### src/rtl/pn_spread_ctrl.sv
// PN spreading controller: each data bit is XORed with a 127-chip m-sequence
// that restarts from the seed for every bit. One chip is emitted every CHIP_DIV clocks.
module pn_spread_ctrl #(
  parameter int CHIP_DIV       = 4,
  parameter int BITS_PER_FRAME = 8
) (
  input  logic       clk,
  input  logic       reset_n,
  input  logic       start,
  input  logic       abort,
  input  logic       seed_load,
  input  logic [6:0] seed,
  input  logic       bit_in,
  input  logic       bit_valid,
  output logic       bit_ready,
  output logic       chip_out,
  output logic       chip_valid,
  output logic       sym_start,
  output logic       busy,
  output logic       done,
  output logic       underrun
);

  localparam logic [2:0] S_IDLE = 3'd0;
  localparam logic [2:0] S_LOAD = 3'd1;
  localparam logic [2:0] S_WAIT = 3'd2;
  localparam logic [2:0] S_RUN  = 3'd3;
  localparam logic [2:0] S_DONE = 3'd4;

  localparam logic [6:0] SEED_DEF  = 7'b1000001;
  localparam logic [6:0] CHIP_LAST = 7'd126;
  localparam logic [7:0] DIV_LAST  = 8'(CHIP_DIV - 1);
  localparam logic [7:0] BIT_LAST  = 8'(BITS_PER_FRAME - 1);

  logic [2:0] state;
  logic [6:0] seed_reg;
  logic [6:0] pn;        // pn[0] = p1 ... pn[6] = p7
  logic       buf_full;
  logic       buf_bit;
  logic       cur_bit;
  logic [7:0] div_cnt;
  logic [6:0] chip_cnt;
  logic [7:0] bit_cnt;

  logic strobe;
  logic accept;

  // Feedback p7^p4^p3^p2 enters p1; all other stages shift up by one.
  function automatic logic [6:0] pn_advance(input logic [6:0] r);
    return {r[5:0], r[6] ^ r[3] ^ r[2] ^ r[1]};
  endfunction

  assign strobe     = (state == S_RUN) && (div_cnt == DIV_LAST) && !abort;
  assign bit_ready  = !buf_full && ((state == S_LOAD) || (state == S_WAIT) || (state == S_RUN));
  assign accept     = bit_valid && bit_ready;
  assign chip_valid = strobe;
  assign chip_out   = strobe & (cur_bit ^ pn[6]);
  assign sym_start  = strobe && (chip_cnt == 7'd0);
  assign busy       = (state != S_IDLE);
  assign done       = (state == S_DONE) && !abort;

  always_ff @(posedge clk or negedge reset_n) begin
    if (!reset_n) begin
      state    <= S_IDLE;
      seed_reg <= SEED_DEF;
      pn       <= SEED_DEF;
      buf_full <= 1'b0;
      buf_bit  <= 1'b0;
      cur_bit  <= 1'b0;
      div_cnt  <= 8'd0;
      chip_cnt <= 7'd0;
      bit_cnt  <= 8'd0;
      underrun <= 1'b0;
    end else begin
      underrun <= 1'b0;
      if (abort) begin
        // abort wins over start and drops any buffered bit
        state    <= S_IDLE;
        buf_full <= 1'b0;
      end else begin
        if (accept) begin
          buf_full <= 1'b1;
          buf_bit  <= bit_in;
        end
        case (state)
          S_IDLE: begin
            if (seed_load) seed_reg <= (seed == 7'd0) ? SEED_DEF : seed;
            if (start) state <= S_LOAD;
          end
          S_LOAD: begin
            pn       <= seed_reg;
            div_cnt  <= 8'd0;
            chip_cnt <= 7'd0;
            bit_cnt  <= 8'd0;
            state    <= S_WAIT;
          end
          S_WAIT: begin
            if (buf_full) begin
              cur_bit  <= buf_bit;
              buf_full <= 1'b0;
              div_cnt  <= 8'd0;
              state    <= S_RUN;
            end
          end
          S_RUN: begin
            if (div_cnt == DIV_LAST) begin
              div_cnt <= 8'd0;
              if (chip_cnt == CHIP_LAST) begin
                pn       <= seed_reg;
                chip_cnt <= 7'd0;
                if (bit_cnt == BIT_LAST) begin
                  state <= S_DONE;
                end else begin
                  bit_cnt <= bit_cnt + 8'd1;
                  // a buffered bit continues seamlessly; otherwise starve in WAIT
                  if (buf_full) begin
                    cur_bit  <= buf_bit;
                    buf_full <= 1'b0;
                  end else begin
                    state    <= S_WAIT;
                    underrun <= 1'b1;
                  end
                end
              end else begin
                pn       <= pn_advance(pn);
                chip_cnt <= chip_cnt + 7'd1;
              end
            end else begin
              div_cnt <= div_cnt + 8'd1;
            end
          end
          S_DONE: begin
            buf_full <= 1'b0;
            state    <= S_IDLE;
          end
          default: state <= S_IDLE;
        endcase
      end
    end
  end

endmodule

### config.mk
export PLATFORM = asap7
export DESIGN_NAME = pn_spread_ctrl
export DESIGN_NICKNAME = d
export VERILOG_FILES = /design/src/rtl/pn_spread_ctrl.sv
export SDC_FILE = /design/constraint.sdc
export NUM_CORES = 1
export LEC_CHECK = 0
export BUFFER_PORTS_ARGS = -buffer_cell BUFx2_ASAP7_75t_R
export CAP_MARGIN = 30
export CORE_MARGIN = 2.5
export CORE_UTILIZATION = 40
export CORNER = TC
export CTS_BUF_LIST = BUFx2_ASAP7_75t_R BUFx4_ASAP7_75t_R BUFx8_ASAP7_75t_R
export DETAILED_ROUTE_END_ITERATION = 6
export PLACE_DENSITY_LB_ADDON = 0.2
export SYNTH_ARGS = -nofsm -noshare
export SYNTH_HDL_FRONTEND = slang
export SYNTH_SLANG_ARGS = --single-unit
### constraint.sdc
# times in ps, capacitances in fF
create_clock -name clk -period 692 [get_ports clk]
set_input_delay 69.2 -clock clk [delete_from_list [all_inputs] [get_ports clk]]
set_output_delay 69.2 -clock clk [all_outputs]
set_load 5 [all_outputs]
==> flow_summary.yaml, run 1 <==
outcome:
  status: "completed"
cts:
  htree_levels: 2
  cts_setup_buffers: 0
  holdBufCountCts: 0
  cts_tree: "built"
  cts_resized: 0
  clk_latency_ps: 56
  cts_buffers: 5
  cts_sinks: 44
  cts_buffer_depth: 2
  root_buffer: "BUFx2"
  path_clk_slew_ps: 42
floorplan:
  die_w_microns: 14.8
  rows: 35
  die_y_microns: 14.8
  core_region_area_sq_um: 91.9
  initial_core_util: 0.416
  dieArea_sq_um: 218
  boundaryPins: 21
synthesis:
  yosysSeqAreaShare: 0.436
  synth-warning-count: 1
  synthTopCellsByArea: "DFFASRHQNx1 44%, AO21x1 6.6%, AND3x1 4.6%, NAND2x1 3.4%, INVx1 3.2%"
  synthFlopType: "DFFASRHQNx1"
  synthCells: 271
  yosys.area.top_type: "DFFASRHQNx1"
  yosys_register_bits: 44
  synth_commonest_cells: "44 x DFFASRHQNx1, 29 x AO21x1, 28 x INVx1, 20 x AND3x1, 15 x NAND2x1"
  synth.most_common_cell: "DFFASRHQNx1"
  ys_types: 36
  synth_area_per_cell_sq_um: 0.141
  async_reset_ff_frac: 1.00
  syn_area_sq_um: 38.2
  yosysTopAreaCellShare: 0.436
worst_setup_path:
  start_kind: "register"
  path_class: "reg -> out"
  r2r_cells: 5
  ff2ff_setup_slack_ps: 333
  critPathMaxFanout: 11
  crit_required_ps: 623
  r2r_start: "state[1]"
  cp-startpoint: "state[0]"
  setup.worst_path.end: "sym_start"
  end_kind: "output port"
  arrival_ps: 354
  worstReg2RegEnd: "chip_cnt[3]"
drt:
  drc_errors: 0
  drtIter0Drc: 64
  wl_per_cell_microns: 1.78
  vias_per_cell: 6.57
  firstDrtPassIters: 3
  ant_nets: 0
  wirelength_microns: 703
  num_vias: 2602
grt:
  overflow: 0
  grt_pass1_vias: 2426
  grt_pass1_wl_mm: 1.14
  grt_util_all_layers: 0.0402
  grt_max_degree: 45
finish:
  drive_gt1_frac: 0.224
  ff_latch_area_sq_um: 16.7
  post-route-util: 0.468
  multi_input_area_sq_um: 18.9
  reg.largest.list: "bit_cnt (8), div_cnt (8)"
  final_net_count: 339
  fillers: 497
  areaGrowthSynthToFinish_pct: 12.4
  num_antenna_cells: 0
  stdcell_area_sq_um: 43.0
sta:
  max_slew_margin: 0.350
  setup_viol: 0
  fin_crit_ps: 423
  finalSetupTns_ps: 0
  hold_violations: 0
  tightest_slew_ps: 208
  fin_worst_skew_ps: 6.41
  rsz0062_at_grt: "false"
  max_freq_ghz: 2.37
  finalCritPeriodShare: 0.611
  fin_hold_ws_ps: 24.6
  final_max_slew_viol_count: 0
power_and_ir_drop:
  combPwrFrac: 0.321
  p_per_area_nw_per_um2: 4690
  p_switching_mw: 0.0741
  p_seq_frac: 0.496
  p_int_mw: 0.128
  leakagePower_nw: 27.7
  irDropWorstVdd_mv: 1.33
  p_sw_frac: 0.367
  clockPowerShare: 0.183
placed_design:
  dp_hpwl_microns: 516
  gp_congestion: 0.545
  dpl_cell_area_sq_um: 42.3
  portBuffers: 20
hold_path:
  hold_class: "in -> reg"
run:
  cap_violations: 0
[how the worst min path moves through the flow]
stage | from | endpoint | depth (start not counted) | slack, ps
finish | bit_in | buf_bit | 2 | 25
global route | bit_in | buf_bit | 2 | 19
CTS | bit_in | buf_bit | 2 | 23
global placement | cur_bit | cur_bit | 1 | 63
floorplan | reset_n | pn[0] | 0 | 43
detailed placement | cur_bit | cur_bit | 1 | 64
[power by group through the flow]
stage                     clock network (mW)  logic [mW]  registers [mW]
after floorplan                            0      0.0675          0.0930
after global routing                  0.0405      0.0686           0.102
after global placement                     0      0.0642           0.102
after detailed placement                   0      0.0648           0.102
final                                 0.0368      0.0648           0.100
after CTS                             0.0381      0.0650           0.100
[metrics by stage]
stage / total power, mW / instances / setup slack [ps]
after global placement: 0.167 / 388 / 332
final: 0.202 / 396 / 269
after CTS: 0.203 / 396 / 265
after global routing: 0.211 / 396 / 250
after floorplan: 0.160 / 314 / 342
after detailed placement: 0.167 / 388 / 328
[cell usage in the layout, fill, tap and decap left out, types with 2 or more instances in the layout]
cell,n
AOI211x1,6
OR3x1,12
OR2x2,5
OAI22x1,4
AOI21x1,2
NAND2x1,15
OA22x2,2
BUFx2,25
AOI22x1,2
DFFASRHQNx1,44
AND4x1,8
NOR2x1,14
OAI21x1,8
INVx1,28
AND3x1,20
AND2x2,9
TIEHIx1,44
OR5x1,3
OA21x2,11
AO21x1,29
AND5x1,5
INVx2,3
OR4x1,4
NAND3x1,3
XOR2x2,3
OA211x2,7
XNOR2x2,2
[worst max-delay path, cell delays in order, from the launching register on]
cell and delay (ps):
DFFASRHQNx1 95, INVx1 24, AND3x1 63, AND3x1 41
AND5x1 43, BUFx2 29
[cell families after synthesis]
kind of cell,after synthesis,share of synthesized area
compound gates,74,0.220
flops,44,0.436
other cells,1,0.00114
xor+xnor,5,0.0210
buf+inv,45,0.0675
simple gates,102,0.254
[layout make-up]
type	instances	area share
multi-input cells	181	0.441
flip-flops and latches	44	0.388
well taps	70	0.0475
tie cells	44	0.0448
repair buffers	20	0.0339
inverters	29	0.0299
clock buffers	6	0.0126
clock inverters	2	0.00271
[routing by layer]
metal | global-route usage | vias up | wire length, microns
M1 | - | 1017 | -
M6 | 0 | 0 | 0
M4 | 0.0165 | 15 | 56
M7 | 0 | - | 0
M5 | 0.0116 | 0 | 22
M2 | 0.0877 | 1453 | 281
M3 | 0.0797 | 117 | 343
No activity file was read; power rests on OpenSTA's default activity.
==> inputs of run 2 (changes only) <==
--- a/config.mk
+++ b/config.mk
@@ -5,6 +5,7 @@
 export SDC_FILE = /design/constraint.sdc
 export NUM_CORES = 1
 export LEC_CHECK = 0
+export ABC_AREA = 1
 export BUFFER_PORTS_ARGS = -buffer_cell BUFx2_ASAP7_75t_R
 export CAP_MARGIN = 30
 export CORE_MARGIN = 2.5
==> constraint.sdc (replaced) <==
# times in ps, capacitances in fF
create_clock -name clk -period 423 [get_ports clk]
set_input_delay 42.3 -clock clk [delete_from_list [all_inputs] [get_ports clk]]
set_output_delay 42.3 -clock clk [all_outputs]
set_load 5 [all_outputs]
==> run 2 against run 1 <==
  * Clock skew grew 2.1 ps
  * Wire length increased by 6.0%
  * Count of clock-buffer cells in the layout decreased by 1
  * Register-to-register slack got worse by 260 ps
  * Via count grew 7.8%
  * Synthesized area increased by 9.1%
  * Synthesized cell count grew 13%
  * Power grew 120%
  * Non-clock buffer count increased by 10
  * Sequential cell count is the same
  * Critical path type is now reg -> reg
  * Highest routed layer unchanged
==> flow_summary.yaml, run 2 <==
outcome:
  status: "completed"
synthesis:
  synthFlopType: "DFFASRHQNx1"
  synth.most_common_cell: "DFFASRHQNx1"
  yosysSeqAreaShare: 0.400
  synth_commonest_cells: "44 x DFFASRHQNx1, 42 x NOR2x1, 32 x INVx1, 31 x AO21x1, 27 x NAND2x1"
  synth_area_per_cell_sq_um: 0.136
  synthCells: 306
  ys_types: 34
  yosysTopAreaCellShare: 0.400
  synth-warning-count: 1
  yosys_register_bits: 44
  async_reset_ff_frac: 1.00
  yosys.area.top_type: "DFFASRHQNx1"
  synthTopCellsByArea: "DFFASRHQNx1 40%, NOR2x1 8.8%, OAI21x1 6.7%, AO21x1 6.5%, NAND2x1 5.7%"
  syn_area_sq_um: 41.7
sta:
  max_slew_margin: 0.339
  finalCritPeriodShare: 0.835
  fin_crit_ps: 353
  tightest_slew_ps: 212
  setup_viol: 0
  finalSetupTns_ps: 0
  fin_worst_skew_ps: 8.53
  fin_hold_ws_ps: 8.15
  hold_violations: 0
  rsz0062_at_grt: "false"
  max_freq_ghz: 2.83
  final_max_slew_viol_count: 0
power_and_ir_drop:
  leakagePower_nw: 33.5
  p_per_area_nw_per_um2: 9190
  irDropWorstVdd_mv: 2.73
placed_design:
  dp_hpwl_microns: 571
  portBuffers: 20
  dp_cells: 437
  gp_congestion: 0.518
grt:
  grt_max_degree: 45
  grt_use_m4: 0.0152
  grt_use_m3: 0.0844
  grt_pass1_vias: 2601
  use_m2: 0.0872
  overflow: 0
  grt_pass1_wl_mm: 1.24
  grt_util_all_layers: 0.0404
  busiest_layer: "M2"
finish:
  areaGrowthSynthToFinish_pct: 14.2
  final_cells: 453
  layout_common_cells: "44 x DFFASRHQNx1, 44 x TIEHIx1, 42 x NOR2x1"
  final_net_count: 392
  num_antenna_cells: 0
  drive_gt1_frac: 0.243
  reg.largest.list: "bit_cnt (8), div_cnt (8)"
worst_setup_path:
  cp_cell_sequence: "INVx1 -> NAND2x1 -> NOR2x2 -> OAI21x1 -> AND2x4 -> NAND2x2 -> NOR2x1 -> AOI21x1"
  slowest_delay_ps: 86
  path_class: "reg -> reg"
  arrival_ps: 390
  end_kind: "register"
  start_kind: "register"
  slowest_stage: "DFFASRHQNx1"
  crit_required_ps: 460
  cp_top_family: "simple AND/OR/NAND/NOR gates"
  crit_buf_inv: 1
  critPathMaxFanout: 21
floorplan:
  rows: 37
  initial_core_util: 0.411
  die_y_microns: 15.2
  core_region_area_sq_um: 101
  dieArea_sq_um: 231
  die_w_microns: 15.2
  boundaryPins: 21
drt:
  firstDrtPassIters: 4
  drc_errors: 0
  num_vias: 2806
  vias_per_cell: 6.19
  ant_nets: 0
  drtIter0Drc: 56
  wl_per_cell_microns: 1.64
  wirelength_microns: 745
cts:
  htree_levels: 2
  cts_buffers: 5
  root_buffer: "BUFx2"
  cts_setup_buffers: 0
  cts_tree: "built"
  cts_sinks: 44
  clk_latency_ps: 59
  cts_buffer_depth: 2
  path_clk_slew_ps: 39
run:
  cap_violations: 0
hold_path:
  hold_class: "in -> reg"
-- run 2: cell count changes after synthesis, sizes merged, moves of 6 or more --
cell,before,now
NOR2,14,45
NAND2,15,34
OAI21,8,24
AND2,9,20
BUF,16,8
AND3,20,13
INV,29,36
OA211,7,0
AND4,9,3
AOI211,6,0
OR2,6,0
OR3,12,6
-- run 2: where the power goes --
part	internal, mW	switching, mW	total [mW]	leakage, nW
combinational	0.0897	0.119	0.209	26.1
sequential	0.138	0.0335	0.172	6.86
clock	0.0151	0.0422	0.0573	0.571
-- run 2: worst paths after layout --
| kind | end | start | slack [ps] | cells past startpoint |
|---|---|---|---|---|
| setup / recovery | bit_cnt[0] | state[1] | 70 | 8 |
| hold / removal | buf_full | abort | 8 | 4 |
| setup reg to reg | bit_cnt[0] | state[1] | 70 | 8 |
| hold reg to reg | seed_reg[0] | seed_reg[0] | 58 | 1 |
| max in group asynchronous | pn[6] | reset_n | 310 | 1 |
| min in group asynchronous | div_cnt[4] | reset_n | 16 | 1 |
-- run 2: worst min-delay path, cell delays in order --
cell and delay (ps):
BUFx2 15, NOR2x1 11, OAI21x1 8, NAND2x1 7
-- run 2: area by class of cell --
cell class                 instances  area, sq um
clock buffer                       5        0.365
clock inverter                     3        0.219
fill                             549         53.8
inverter                          36         1.72
multi-input combinational        217         22.4
sequential                        44         16.7
tap                               74         2.16
tie                               44         1.92
timing repair buffer              30         2.22
-- run 2: cell families after synthesis --
| kind of cell | share of synthesized area |
|---|---|
| other | 0.00105 |
| AO/OA/AOI/OAI | 0.195 |
| buffers and inverters | 0.0629 |
| flip-flops | 0.400 |
| AND/OR/NAND/NOR | 0.307 |
| XOR/XNOR | 0.0346 |
-- run 2: metrics by stage --
| step | setup slack (ps) | instance area, sq um | power [mW] | utilization |
|---|---|---|---|---|
| 3_3_place_gp | 75.1 | 46.5 | 0.383 | 0.458 |
| 5_1_grt | 49.6 | 47.6 | 0.458 | 0.470 |
| 4_1_cts | 67.4 | 47.6 | 0.441 | 0.470 |
| 6_report | 70.0 | 47.6 | 0.438 | 0.470 |
| 3_5_place_dp | 69.8 | 46.5 | 0.385 | 0.458 |
| 2_1_floorplan | 138 | 43.6 | 0.365 | - |
-- run 2: per-layer routing --
metal	wire (microns)	share of wire	up-vias
M7	0	0	-
M6	0	0	0
M5	16	0.021	0
M4	58	0.078	15
M3	379	0.51	122
M2	290	0.39	1575
M1	-	-	1094
-- run 2: timing repair --
action / 4_1_cts / 5_1_grt
gates resized for setup: 0 / 0
endpoints found under the hold margin: 8 / 0
hold buffers: 8 / 0
==> inputs of run 3 (changes only) <==
==> constraint.sdc (replaced) <==
# times in ps, capacitances in fF
create_clock -name clk -period 350 [get_ports clk]
set_input_delay 35 -clock clk [delete_from_list [all_inputs] [get_ports clk]]
set_output_delay 35 -clock clk [all_outputs]
set_load 5 [all_outputs]
==> run 3 against run 2 <==
  * Combinational power rose by 25%
  * Via count decreased by 0.89%
  * Power grew 23%
  * Cell area grew 1.4%
  * Wire length up 4.2%
  * Critical path type is now reg -> out
  * First-iteration DRC count is 43% lower
  * Register-to-register slack got worse by 37 ps
  * Utilization rose by 0.66 points
  * Critical path depth fell by 1
  * Largest cell class unchanged
==> flow_summary.yaml, run 3 (synthesis results as in run 2) <==
finish:
  stdcell_area_sq_um: 48.3
  num_antenna_cells: 0
  areaGrowthSynthToFinish_pct: 15.8
  reg.largest.list: "bit_cnt (8), div_cnt (8)"
  final_net_count: 400
  ff_latch_area_sq_um: 16.7
  multi_input_area_sq_um: 22.4
  layout_common_cells: "44 x DFFASRHQNx1, 44 x TIEHIx1, 42 x NOR2x1"
  fillers: 540
  drive_gt1_frac: 0.258
floorplan:
  rows: 37
  dieArea_sq_um: 231
  initial_core_util: 0.411
  core_region_area_sq_um: 101
  die_y_microns: 15.2
  boundaryPins: 21
  die_w_microns: 15.2
worst_setup_path:
  ff2ff_setup_slack_ps: 32
  arrival_ps: 298
  path_class: "reg -> out"
  worstReg2RegEnd: "bit_cnt[0]"
  crit_required_ps: 315
  start_kind: "register"
  end_kind: "output port"
  cp-startpoint: "state[2]"
  r2r_start: "div_cnt[4]"
  critPathMaxFanout: 5
  setup.worst_path.end: "sym_start"
  r2r_cells: 7
drt:
  drc_errors: 0
  firstDrtPassIters: 2
  wl_m2_microns: 312
  dr_wl_m3_microns: 393
  num_vias: 2781
  drtIter0Drc: 32
  wirelength_microns: 776
  wl_m4_microns: 52
  ant_nets: 0
  vias_per_cell: 6.03
  wl_per_cell_microns: 1.68
sta:
  max_freq_ghz: 3.01
  final.setup.worst_slack_ps: 17.5
  fin_worst_skew_ps: 8.18
  rsz0062_at_grt: "false"
  finalSetupTns_ps: 0
  fin_hold_ws_ps: 6.03
  tightest_slew_ps: 139
  max_slew_margin: 0.564
  hold_violations: 0
  setup_viol: 0
  final_max_slew_viol_count: 0
  finalCritPeriodShare: 0.950
  fin_crit_ps: 332
placed_design:
  gp_congestion: 0.542
  dp_slack_ps: 35.1
  portBuffers: 20
  dp_hpwl_microns: 602
  dpl_cell_area_sq_um: 47.0
cts:
  cts_buffer_depth: 2
  cts_sinks: 44
  holdBufCountCts: 10
  path_clk_slew_ps: 42
  root_buffer: "BUFx2"
  htree_levels: 2
  cts_setup_buffers: 0
  cts_tree: "built"
  cts_buffers: 5
  cts_resized: 0
  clk_latency_ps: 59
power_and_ir_drop:
  power.total_mw: 0.537
  leakagePower_nw: 34.7
  p_per_area_nw_per_um2: 11100
  irDropWorstVdd_mv: 3.20
grt:
  overflow: 0
  grt_max_degree: 30
  grt_pass1_vias: 2694
  grt_pass1_wl_mm: 1.28
  grt_util_all_layers: 0.0421
outcome:
  status: "completed"
run:
  cap_violations: 0
hold_path:
  hold_class: "in -> reg"
-- run 3: stage by stage --
stage / instances / utilization
floorplan: 349 / -
global placement: 443 / 0.463
detailed placement: 443 / 0.463
CTS: 461 / 0.476
global route: 461 / 0.476
finish: 461 / 0.476
-- run 3: worst min path at each step --
stage	slack [ps]	start	depth (start not counted)	end
after detailed placement	60	seed_reg[0]	1	seed_reg[0]
after global placement	59	seed_reg[0]	1	seed_reg[0]
after floorplan	8	reset_n	0	pn[0]
after CTS	4	bit_valid	3	buf_full
after global routing	2	seed[1]	3	seed_reg[1]
final	6	bit_valid	3	buf_full
-- run 3: worst max-delay path, cell delays in order (launching register included) --
cell,delay (ps)
DFFASRHQNx1,69
BUFx3,27
NAND2x1,14
INVx1,24
AND2x2,31
AND2x2,23
AND3x1,24
BUFx2,28
-- run 3: where the power goes --
part	internal (mW)	switching (mW)	leakage, nW
Clock	0.0181	0.0522	0.571
Combinational	0.113	0.148	27.2
Sequential	0.167	0.0381	6.86
Total	0.298	0.239	34.7
-- run 3: final cells by class --
type	count	share of cell area
multi-input combinational	217	0.463
clock inverter	3	0.00453
inverter	36	0.0356
tie	44	0.0398
timing repair buffer	38	0.0597
clock buffer	5	0.00754
tap	74	0.0447
sequential	44	0.345
-- run 3: metal layers --
metal,vias to the layer above,global-route usage,part of all wire
M2,1554,0.0925,0.40
M1,1110,-,-
M5,0,0.00955,0.023
M4,17,0.0153,0.067
M7,-,0,0
M3,100,0.0866,0.51
M6,0,0,0
